File: src/rtl/cmd_sched.sv
// Command scheduler: queues host commands in a small FIFO and feeds them to cmd_proc
// one at a time. After each completion it returns 0x5A, or 0xA5 once the queue is empty.
module cmd_sched #(
  parameter int DEPTH = 4
) (
  input  logic                     clk,
  input  logic                     rst_n,
  input  logic [15:0]              host_cmd,
  input  logic                     host_cmd_rdy,
  output logic                     clr_host_rdy,
  output logic [15:0]              cmd,
  output logic                     cmd_rdy,
  input  logic                     clr_cmd_rdy,
  input  logic                     done,
  output logic [7:0]               resp,
  output logic                     send_resp,
  output logic [$clog2(DEPTH):0]   q_cnt,
  output logic                     ovfl
);

  localparam int PW = $clog2(DEPTH);
  localparam int CW = PW + 1;

  localparam logic [1:0] IDLE  = 2'd0;
  localparam logic [1:0] ISSUE = 2'd1;
  localparam logic [1:0] WAIT  = 2'd2;
  localparam logic [1:0] RESP  = 2'd3;

  localparam logic [7:0] RESP_MORE  = 8'h5A;
  localparam logic [7:0] RESP_DRAIN = 8'hA5;

  logic [15:0]   mem_q [DEPTH];
  logic [PW-1:0] rd_ptr_q, rd_ptr_d;
  logic [PW-1:0] wr_ptr_q, wr_ptr_d;
  logic [CW-1:0] cnt_q, cnt_d;
  logic [1:0]    state_q, state_d;
  logic          clr_host_q, clr_host_d;
  logic          ovfl_q, ovfl_d;
  logic [15:0]   cmd_q, cmd_d;
  logic          cmd_rdy_q, cmd_rdy_d;
  logic [7:0]    resp_q, resp_d;
  logic          send_resp_q, send_resp_d;
  logic          head_valid_q, head_valid_d;

  logic take, is_flush, push_req, pop, full, push;

  // A host word is taken only when we did not acknowledge it the cycle before.
  assign take     = host_cmd_rdy & ~clr_host_q;
  assign is_flush = take & (host_cmd[15:12] == 4'hF);
  assign push_req = take & ~is_flush;
  // head_valid guards the pop so a flushed head never removes a newer entry.
  assign pop      = (state_q == ISSUE) & clr_cmd_rdy & head_valid_q;
  assign full     = (cnt_q == CW'(DEPTH));
  assign push     = push_req & (~full | pop);

  always_comb begin
    rd_ptr_d   = rd_ptr_q + PW'(pop);
    clr_host_d = take;
    ovfl_d     = ovfl_q | (push_req & ~push);
    if (is_flush) begin
      wr_ptr_d = rd_ptr_d;
      cnt_d    = '0;
    end else begin
      wr_ptr_d = wr_ptr_q + PW'(push);
      cnt_d    = cnt_q + CW'(push) - CW'(pop);
    end
  end

  always_comb begin
    state_d      = state_q;
    cmd_d        = cmd_q;
    cmd_rdy_d    = cmd_rdy_q;
    resp_d       = resp_q;
    send_resp_d  = 1'b0;
    head_valid_d = head_valid_q;
    case (state_q)
      IDLE: begin
        if (cnt_q != '0) begin
          cmd_d        = mem_q[rd_ptr_q];
          cmd_rdy_d    = 1'b1;
          head_valid_d = 1'b1;
          state_d      = ISSUE;
        end
      end
      ISSUE: begin
        if (clr_cmd_rdy) begin
          cmd_rdy_d    = 1'b0;
          head_valid_d = 1'b0;
          state_d      = WAIT;
        end
      end
      WAIT: begin
        if (done) begin
          resp_d      = (cnt_q == '0) ? RESP_DRAIN : RESP_MORE;
          send_resp_d = 1'b1;
          state_d     = RESP;
        end
      end
      default: state_d = IDLE;
    endcase
    if (is_flush) head_valid_d = 1'b0;
  end

  always_ff @(posedge clk) begin
    if (push) mem_q[wr_ptr_q] <= host_cmd;
  end

  always_ff @(posedge clk or negedge rst_n) begin
    if (!rst_n) begin
      rd_ptr_q     <= '0;
      wr_ptr_q     <= '0;
      cnt_q        <= '0;
      state_q      <= IDLE;
      clr_host_q   <= 1'b0;
      ovfl_q       <= 1'b0;
      cmd_q        <= '0;
      cmd_rdy_q    <= 1'b0;
      resp_q       <= '0;
      send_resp_q  <= 1'b0;
      head_valid_q <= 1'b0;
    end else begin
      rd_ptr_q     <= rd_ptr_d;
      wr_ptr_q     <= wr_ptr_d;
      cnt_q        <= cnt_d;
      state_q      <= state_d;
      clr_host_q   <= clr_host_d;
      ovfl_q       <= ovfl_d;
      cmd_q        <= cmd_d;
      cmd_rdy_q    <= cmd_rdy_d;
      resp_q       <= resp_d;
      send_resp_q  <= send_resp_d;
      head_valid_q <= head_valid_d;
    end
  end

  assign clr_host_rdy = clr_host_q;
  assign cmd          = cmd_q;
  assign cmd_rdy      = cmd_rdy_q;
  assign resp         = resp_q;
  assign send_resp    = send_resp_q;
  assign q_cnt        = cnt_q;
  assign ovfl         = ovfl_q;

endmodule

File: config.mk
export PLATFORM = asap7
export DESIGN_NAME = cmd_sched
export DESIGN_NICKNAME = d
export VERILOG_FILES = /design/src/rtl/cmd_sched.sv
export SDC_FILE = /design/constraint.sdc
export NUM_CORES = 1
export LEC_CHECK = 0
export BUFFER_PORTS_ARGS = -buffer_cell BUFx4_ASAP7_75t_R
export CORE_UTILIZATION = 64
export CORNER = BC
export DETAILED_ROUTE_END_ITERATION = 8
export PLACE_DENSITY = 0.95
export RECOVER_POWER = 25
export SETUP_SLACK_MARGIN = 2.0
export SYNTH_ARGS = -nofsm -noshare
export SYNTH_HDL_FRONTEND = slang
export SYNTH_SLANG_ARGS = --single-unit
File: constraint.sdc
# times in ps, capacitances in fF
create_clock -name clk -period 370 [get_ports clk]
set_input_delay 37 -clock clk [delete_from_list [all_inputs] [get_ports clk]]
set_output_delay 37 -clock clk [all_outputs]
set_load 1 [all_outputs]
==> impl_metrics.tcl, run 1 <==
set metrics [dict create \
    status "finished, final reports clean" \
    reg2reg_slack_ps 120 \
    synth_area_leader_cell "DFFHQNx1" \
    r2r-start "state_q[0]" \
    drc 0 \
    crit_chain "NOR2x2 -> OA211x2 -> AO21x1 -> NAND2x1 -> FAx1 -> XNOR2x2 -> XNOR2x2 -> AND2x2" \
    cts_buffers 9 \
    ys_seq_area_share_pct 45.64 \
    gp_congestion 0.6033 \
    insertion_delay_ps 50 \
    synth_common_cells "INVx1 (96), OA21x2 (84), DFFHQNx1 (64)" \
    synth_compound_area_share_pct 21.43 \
    worst_slew_pin_slew_ps 128.2 \
    synthesis.area_um2 67.48 \
    dpl.cell_count 636 \
    cp_data_required_time_ps 406 \
    cts.repair.resized 0 \
    wl_m4_um 191 \
    timing.fmax_ghz 4.008 \
    finalCritPeriodShare_pct 67.44 \
    slowest_stage "DFFASRHQNx1" \
    clock_skew_ps 4.646 \
    synth_xor_xnor_area_share_pct 0.9507 \
    stdcell_count 654 \
    hold_class "in2reg" \
    critPathArrivalTime_ps 286 \
    wl_m2_um 429 \
    htreeDepth 3 \
    topRoutingLayerUsed "M5" \
    drt_iter0_markers 227 \
    num_rows 37 \
    leakagePower_nw 40.91 \
    start_util_pct 66.18 \
    dpl.hpwl_um 865.9 \
    syn_area_per_cell_um2 0.1295 \
    die_width_um 12.27 \
    grtUsageTotal_pct 10.79 \
    diodes 0 \
    synth.most_common_cell "INVx1" \
    fp.coreArea_um2 102.0 \
    clock-sinks 96 \
    dr_wl_m3_um 632 \
    cp-end-kind "flop" \
    cts_buffer_depth 2 \
    ant_nets 0 \
    yosysUniqueCellTypes 25 \
    sequentialPowerShare_pct 40.1 \
    port_buffers 51 \
    worst_slack_ps 120.5 \
    crit_top_cell "XNOR2x2" \
    cts_setup_buffers 0 \
    synth-seq-cells 96 \
    wire_per_inst_um 1.998 \
    cpPeakStageDelay_ps 67 \
    grt_first_pass_wirelength_um 2078 \
    synth_top_area_share_pct 27.66 \
    vias 4822 \
    synth-adder-area-share_pct 0.3025 \
    tns_ps 0 \
    synth_comb_area_leader "compound AO/OA/AOI/OAI gates" \
    hold_depth 2 \
    synth_flop_cell "DFFHQNx1" \
    cts_tree "built" \
    worstHoldStart "done" \
    path_max_fanout 7 \
    critPathKind "reg2reg" \
    syn_inst 521 \
    path_delay_family "flip-flops" \
    combPwrFrac_pct 49.7 \
    async_flop_share_pct 33.33 \
    synthSimpleGateAreaFrac_pct 19.92 \
    vias_per_cell 7.373 \
    r2r_end "q_cnt[2]" \
    finalWirelength_um 1307 \
    io_pins 52 \
    drive_above_1_share_pct 35.00 \
    period_needed_ps 249.5 \
    hold_viol 0 \
    cp_num_cells 8 \
    total_power_mw 2.164 \
    setup_violations 0 \
    clkPwrFrac_pct 10.2 \
    overflow 0 \
    power_density_nw_per_um2 29000 \
    dp_slack_ps 108.6 \
    drv_cap 0 \
    swShare_pct 34.79 \
    p_int_mw 1.411 \
    clk_pin_slew_worst_paths_ps 34 \
    setup.worst_path.start_class "flop" \
    rsz0062_at_grt "false" \
    grt_pass1_vias 4269 \
    r2r_cells 8 \
    fin_util_pct 73.20 \
    die-area_um2 150.5 \
    ir_worst_vdd_mv 10.60 \
    die_h_um 12.27 \
    drt_first_pass_iters 4 \
    cts-root-buf "BUFx2" \
    syn2layout_area_growth_pct 10.61 \
    fin_nets 597 \
    whs_endpoint "send_resp" \
    max_slew_margin_pct 59.94 \
    report.final.slew_viol_count 0 \
    p_sw_mw 0.7529 \
    grt_max_degree 69 \
    timing.critical_path.from "state_q[0]" \
    cp_num_buf_inv 0 \
    cts_hold_buffers 1 \
    ys_warn_count 1 \
    synth.area.top_cells "DFFHQNx1 (28%), DFFASRHQNx1 (18%), OA21x2 (13%), OR4x1 (7.6%), INVx1 (6.2%)" \
]
cells in the final DEF (no fill, tap or decap), drive strengths merged, types with 5 or more instances in the layout:
master,Yosys,final
OR3,34,34
DFFASRHQN,32,32
INV,96,100
NOR2,5,5
AO21,8,8
DFFHQN,64,64
OR4,50,50
OA21,84,84
OA211,33,33
NAND2,40,40
TIEHI,1,32
BUF,45,69
AND2,6,6
worst max path at each step:
stage,end
2_1_floorplan,q_cnt[2]
3_3_place_gp,q_cnt[2]
3_5_place_dp,q_cnt[2]
4_1_cts,q_cnt[2]
5_1_grt,q_cnt[2]
6_report,q_cnt[2]
stage by stage:
step                cell area, µm²  hold slack (ps)
finish                       74.64            5.235
global route                 74.64            1.043
CTS                          74.59           0.9341
detailed placement           72.91            38.80
global placement             72.91            38.07
floorplan                    68.83            20.10
layer usage:
metal	track usage, %	vias to the layer above
M6	0	0
M7	0	-
M3	21.11	429
M5	4.343	0
M1	-	1819
M2	25.11	2519
M4	2.473	55
flip-flops by register name, summed over array words and instances, names as in the netlist:
signal	count
wr_ptr_q	2
cmd	16
cmd_rdy	1
q_cnt	3
mem_q	64
resp	2
rd_ptr_q	2
head_valid_q	1
send_resp	1
state_q	2
clr_host_rdy	1
ovfl	1
power groups by stage:
| stage | Combinational, mW | Clock [mW] | Sequential, mW |
|---|---|---|---|
| after global placement | 1.05 | 0 | 0.879 |
| after CTS | 1.07 | 0.222 | 0.868 |
| after global routing | 1.12 | 0.232 | 0.879 |
| after detailed placement | 1.07 | 0 | 0.885 |
| after floorplan | 0.950 | 0 | 0.849 |
| final | 1.08 | 0.221 | 0.869 |
final cells by class:
cell class,count,area [µm²]
Fill cell,468,27.32
Multi-Input combinational cell,283,28.75
Tie cell,32,1.400
Sequential cell,96,30.79
Timing Repair Buffer,57,5.730
Clock buffer,12,1.283
Clock inverter,4,0.3208
Inverter,96,4.199
Tap cell,74,2.158
cells by family (layout without fill, tap and decap cells):
group,Yosys count,in the layout
XOR/XNOR,4,4
flip-flops,96,96
adder cells (fa/ha/maj),1,1
other,1,32
AO/OA/AOI/OAI,134,134
AND/OR/NAND/NOR,144,144
buffers and inverters,141,169
Note: power is estimated with default switching activity, not from simulation.
==> inputs of run 2 (changes only) <==
ABC_AREA = 1   (was not set)
CORE_UTILIZATION = 54   (was 64)
PLACE_DENSITY = 0.89   (was 0.95)
clock period = 200 ps   (was 370 ps; I/O delays follow)
==> run 2 against run 1 <==
  * The run now ends with setup timing unresolved
  * Setup slack worse by 140 ps
  * Wire length is 5.0% higher
  * Synthesized area increased by 0.58%
  * Flip-flop and latch count did not move
  * Critical endpoint unchanged
==> impl_metrics.tcl, run 2 <==
set metrics [dict create \
    total_power_mw 4.361 \
    clkPwrFrac_pct 10.8 \
    insertion_delay_ps 49 \
    synth_compound_area_share_pct 27.24 \
    leakagePower_nw 48.32 \
    use_m3_pct 20.29 \
    p_sw_mw 1.591 \
    syn_area_per_cell_um2 0.1318 \
    synth.most_common_cell "AO21x1" \
    crit_top_cell "XOR2x2" \
    cts_tree "built" \
    cts-root-buf "BUFx4" \
    syn_inst 515 \
    top_usage_layer "M2" \
    grt_pass1_vias 4533 \
    synthSimpleGateAreaFrac_pct 17.98 \
    synth-seq-cells 96 \
    timing.fmax_ghz 4.604 \
    fp.coreArea_um2 123.7 \
    stdcell_count 747 \
    num_rows 41 \
    slowest_stage "DFFASRHQNx1" \
    port_buffers 51 \
    grtUsageTotal_pct 9.608 \
    synth_comb_area_leader "compound AO/OA/AOI/OAI gates" \
    fin_nets 682 \
    cp_data_required_time_ps 236 \
    synth.area.top_cells "DFFHQNx1 (27%), DFFASRHQNx1 (18%), AO21x1 (14%), NOR2x1 (11%), OAI21x1 (7.7%)" \
    max_slew_margin_pct 66.26 \
    drc 0 \
    drt_iter0_markers 125 \
    m4_usage_pct 2.712 \
    io_pins 52 \
    synth_top_area_share_pct 27.50 \
    finalWirelength_um 1373 \
    diodes 0 \
    syn2layout_area_growth_pct 26.21 \
    die-area_um2 174.5 \
    htreeDepth 3 \
    largest-register "mem_q" \
    clock-sinks 96 \
    cp-end-kind "flop" \
    combPwrFrac_pct 53.6 \
    worst_slew_pin_slew_ps 108.0 \
    ant_nets 0 \
    synth-adder-area-share_pct 0.3008 \
    finalCritPeriodShare_pct 108.6 \
    p_int_mw 2.771 \
    gp_congestion 0.5408 \
    hold_class "in2reg" \
    grt_util_m2_pct 21.62 \
    wire_per_inst_um 1.838 \
    clock_skew_ps 3.749 \
    cts_buffer_depth 2 \
    cpPeakStageDelay_ps 51 \
    setup.worst_path.start_class "flop" \
    path_max_fanout 3 \
    worst_slack_ps -17.18 \
    violations "setup timing" \
    grt_first_pass_wirelength_um 2193 \
    synth_xor_xnor_area_share_pct 1.182 \
    critPathKind "reg2reg" \
    yosysUniqueCellTypes 25 \
    die_width_um 13.21 \
    hold_viol 0 \
    async_flop_share_pct 33.33 \
    dpl.cell_count 685 \
    vias 4928 \
    final_cell_mix "AO21x1 (110), NOR2x1 (69), DFFHQNx1 (64), BUFx4 (60), INVx1 (51)" \
    period_needed_ps 217.2 \
    clk_pin_slew_worst_paths_ps 21 \
    dpl.hpwl_um 941.6 \
    ys_warn_count 1 \
    sequentialPowerShare_pct 35.7 \
    drive_above_1_share_pct 35.04 \
    ir_worst_vdd_mv 36.87 \
    power_density_nw_per_um2 50920 \
    largest_reg_flops 64 \
    synth_common_cells "AO21x1 (110), NOR2x1 (89), DFFHQNx1 (64)" \
    swShare_pct 36.47 \
    status "complete, but fails checks" \
    synthesis.area_um2 67.87 \
    setup_violations 61 \
    crit_chain "INVx3 -> NAND3x2 -> NOR2x2 -> OR3x1 -> AO21x1 -> FAx1 -> XOR2x2 -> XOR2x2 -> NOR2x1" \
    rsz0062_at_grt "true" \
    die_h_um 13.21 \
    ys_seq_area_share_pct 45.37 \
    cts_buffers 9 \
    vias_per_cell 6.597 \
    grt_max_degree 36 \
    critPathArrivalTime_ps 254 \
    report.final.slew_viol_count 0 \
    start_util_pct 54.85 \
    drv_cap 0 \
    synth_area_leader_cell "DFFHQNx1" \
    synth_flop_cell "DFFHQNx1" \
    overflow 0 \
    final_common_cell "AO21x1" \
    drt_first_pass_iters 4 \
]
## run 2: cell types whose count changed in the layout (fill, tap and decap cells not counted), moves of 21 or more
cell	before	now
OAI21x1	3	45
NOR2x1	4	69
AO21x1	8	110
BUFx3	3	38
OA21x2	84	32
NAND2x1	40	19
INVx1	96	51
OR4x1	50	0
OA211x2	33	0
OR3x1	34	2
## run 2: power by group through the flow
| stage | Clock (mW) | Sequential (mW) | Combinational [mW] |
|---|---|---|---|
| after floorplan | 0 | 1.56 | 1.80 |
| after global placement | 0 | 1.58 | 2.19 |
| after detailed placement | 0 | 1.59 | 2.23 |
| after CTS | 0.469 | 1.55 | 2.30 |
| after global routing | 0.491 | 1.57 | 2.43 |
| final | 0.470 | 1.56 | 2.34 |
## run 2: final timing paths
kind	slack (ps)	endpoint	cells after the start	from
max in group asynchronous	162	q_cnt[1]	3	rst_n
min	2	send_resp	3	done
min reg2reg	39	ovfl	1	ovfl
max reg2reg	-17	q_cnt[2]	9	state_q[0]
max	-17	q_cnt[2]	9	state_q[0]
min in group asynchronous	11	resp[5]	3	rst_n
## run 2: through the flow
stage / TNS [ps] / hold slack (ps) / util (%) / setup slack (ps) / area [µm²]
finish: -321.5 / 1.929 / 69.22 / -17.18 / 85.66
global route: -652.6 / -0.04785 / 69.22 / -21.52 / 85.66
CTS: -159.0 / 0.4105 / 67.87 / -17.38 / 83.98
detailed placement: -606.4 / 31.73 / 64.11 / -19.04 / 79.33
global placement: -383.9 / 31.65 / 64.11 / -12.35 / 79.33
floorplan: -547.7 / 3.097 / - / -36.44 / 70.95
## run 2: timing repair
| action | 4_1_cts | 5_1_grt |
|---|---|---|
| setup endpoints to repair | 66 | 66 |
| pin swaps | 5 | 4 |
| setup buffers | 11 | 5 |
| resized for setup | 8 | 10 |
| cloned | 1 | 3 |
| endpoints found under the hold margin | 81 | 20 |
| hold buffers | 15 | 13 |
## run 2: worst max-delay path, delay by kind of cell, from the launching register on
| family | cells | cell delay (ps) |
|---|---|---|
| xor gates and xnor gates | 2 | 48 |
| AOI/OAI and AO/OA | 1 | 19 |
| adders and majority gates | 1 | 18 |
| buffers and inverters | 1 | 10 |
| DFF | 1 | 51 |
| and+or+nand+nor | 4 | 57 |
## run 2: layout make-up
type | instances | area [µm²]
Fill cell | 569 | 38.08
Clock buffer | 15 | 1.881
Sequential cell | 96 | 30.79
Inverter | 56 | 2.566
Tie cell | 32 | 1.400
Tap cell | 82 | 2.391
Multi-Input combinational cell | 327 | 32.92
Clock inverter | 1 | 0.07290
Timing Repair Buffer | 138 | 13.63
## run 2: cell families (layout without fill, tap and decap cells)
kind of cell,Yosys count,in the layout
buffers and inverters,91,210
xor gates and xnor gates,5,5
AOI/OAI and AO/OA,190,190
and+or+nand+nor,131,131
other,1,32
adders and majority gates,1,1
DFF,96,96
## run 2: routing by layer
layer / wire length (µm) / part of all wire, %
M7: 0 / 0
M6: 0 / 0
M5: 34 / 2.5
M4: 139 / 10
M3: 714 / 52
M2: 484 / 35
==> inputs of run 3 (changes only) <==
CORE_UTILIZATION = 49   (was 54)
HOLD_SLACK_MARGIN = 3.0   (was not set)
PLACE_DENSITY = 0.83   (was 0.89)
SETUP_SLACK_MARGIN = not set   (was 2.0)
==> run 3 against run 2 <==
  * The run still ends with setup timing unresolved
  * Register-to-register slack about the same
  * Core utilization decreased by 3.9 points
  * Power increased by 2.7%
  * Cell count increased by 3.2%
  * Maximum frequency decreased by 0.41%
  * Critical path type unchanged
  * Non-clock buffer count increased by 19
  * Sequential power about the same
  * Sequential share of layout area decreased by 1.3 points
  * Worst hold slack improved by 2.7 ps
==> impl_metrics.tcl, run 3 (synthesis gave the netlist of run 2 again) <==
set metrics [dict create \
    cts-root-buf "BUFx4" \
    path_delay_family "simple AND/OR/NAND/NOR gates" \
    clock_skew_ps 3.188 \
    gp_congestion 0.5388 \
    critPathKind "reg2reg" \
    fill_cells 631 \
    htreeDepth 3 \
    design_area_um2 88.87 \
    finalWirelength_um 1428 \
    total_power_mw 4.478 \
    cp_data_required_time_ps 236 \
    grt_max_degree 36 \
    vias_per_cell 6.457 \
    tns_ps -322.4 \
    ir_worst_vdd_mv 15.22 \
    setup_violations 65 \
    syn2layout_area_growth_pct 30.93 \
    dp_slack_ps -14.62 \
    slowest_stage "DFFASRHQNx1" \
    power_density_nw_per_um2 50390 \
    fp.coreArea_um2 136.0 \
    timing.fmax_ghz 4.585 \
    crit_chain "NAND3x2 -> NOR2x2 -> OR3x1 -> AO21x1 -> FAx1 -> XOR2x2 -> XOR2x2 -> NOR2x1" \
    cpPeakStageDelay_ps 53 \
    final_common_cell "AO21x1" \
    drv_cap 0 \
    hold_depth 4 \
    hold_viol 0 \
    cp_num_buf_inv 0 \
    grt_first_pass_wirelength_um 2268 \
    seqCellArea_um2 30.79 \
    setup.worst_path.start_class "flop" \
    die_h_um 13.77 \
    stdcell_count 771 \
    hold_class "in2reg" \
    cts_tree "built" \
    reg2reg_slack_ps -18 \
    fin_nets 702 \
    worstHoldStart "host_cmd[2]" \
    insertion_delay_ps 49 \
    wire_per_inst_um 1.852 \
    cp-end-kind "flop" \
    finalCritPeriodShare_pct 109.0 \
    port_buffers 51 \
    fin_util_pct 65.32 \
    dpl.hpwl_um 935.5 \
    vias 4978 \
    worst_slack_ps -18.08 \
    clock-sinks 96 \
    clk_pin_slew_worst_paths_ps 21 \
    largest-register "mem_q" \
    path_max_fanout 3 \
    drt_first_pass_iters 4 \
    grtUsageTotal_pct 9.261 \
    grt_pass1_vias 4704 \
    cts_buffers 9 \
    overflow 0 \
    period_needed_ps 218.1 \
    whs_ps 4.609 \
    largest_reg_flops 64 \
    crit_top_cell "XOR2x2" \
    drc 0 \
    rsz0062_at_grt "true" \
    violations "setup timing" \
    critPathArrivalTime_ps 254 \
    drive_above_1_share_pct 38.10 \
    die_width_um 13.77 \
    start_util_pct 49.89 \
    r2r_end "q_cnt[2]" \
    whs_endpoint "mem_q[0][2]" \
    r2r_cells 8 \
    multi_input_area_um2 33.39 \
    final_cell_mix "AO21x1 (110), DFFHQNx1 (64), NOR2x1 (62), BUFx4 (60), INVx1 (51)" \
    dpl.cell_count 692 \
    drt_iter0_markers 91 \
    ant_nets 0 \
    dpl_cell_area_um2 79.94 \
    io_pins 52 \
    max_slew_margin_pct 60.75 \
    leakagePower_nw 51.90 \
    report.final.slew_viol_count 0 \
    worst_slew_pin_slew_ps 125.6 \
    cts_buffer_depth 2 \
    status "complete, but fails checks" \
    die-area_um2 189.6 \
    num_rows 43 \
    diodes 0 \
    r2r-start "state_q[1]" \
]
-- run 3: changes by cell type in the layout (fill, tap and decap cells not counted), sizes merged --
cell	before	now
INV	57	59
BUF	153	171
-- run 3: where the power goes --
group | leakage (nW) | switching [mW] | internal, mW
logic | 36.8 | 1.15 | 1.25
registers | 13.2 | 0.222 | 1.33
clock network | 1.88 | 0.252 | 0.266
-- run 3: layout make-up --
cell class	instances	share of cell area, %
tie	32	1.575
timing repair buffer	157	17.92
clock inverter	2	0.2133
inverter	56	2.904
tap	86	2.822
timing repair inverter	1	0.08203
sequential	96	34.65
multi-input combinational	327	37.57
clock buffer	14	2.264
-- run 3: layer usage --
layer / track usage [%] / vias up / wire [µm]
M1: - / 1950 / -
M4: 1.595 / 46 / 127
M2: 20.09 / 2682 / 512
M7: 0 / - / 0
M5: 2.853 / 0 / 38
M6: 0 / 0 / 0
M3: 20.30 / 300 / 750
-- run 3: how the worst max path moves through the flow --
stage / from / to / slack, ps / depth (start not counted)
final: state_q[1] / q_cnt[2] / -18 / 8
after global routing: state_q[0] / q_cnt[2] / -22 / 9
after CTS: state_q[1] / q_cnt[2] / -17 / 8
after detailed placement: state_q[1] / q_cnt[2] / -15 / 8
after global placement: state_q[1] / q_cnt[2] / -9 / 8
after floorplan: state_q[1] / q_cnt[2] / -36 / 8
-- run 3: worst min-delay path, delay by kind of cell --
kind | cells | cell delay, ps
buffers and inverters | 3 | 39
AO/OA/AOI/OAI | 1 | 7
-- run 3: timing repair --
action                                  in CTS  in global routing
hold endpoints to repair                    85                  3
endpoints found under the setup margin      55                 68
pin swaps                                   16                  4
setup buffers                                6                  5
cloned                                       7                  3
hold buffers                                41                  2
gates resized for setup                     37                 14
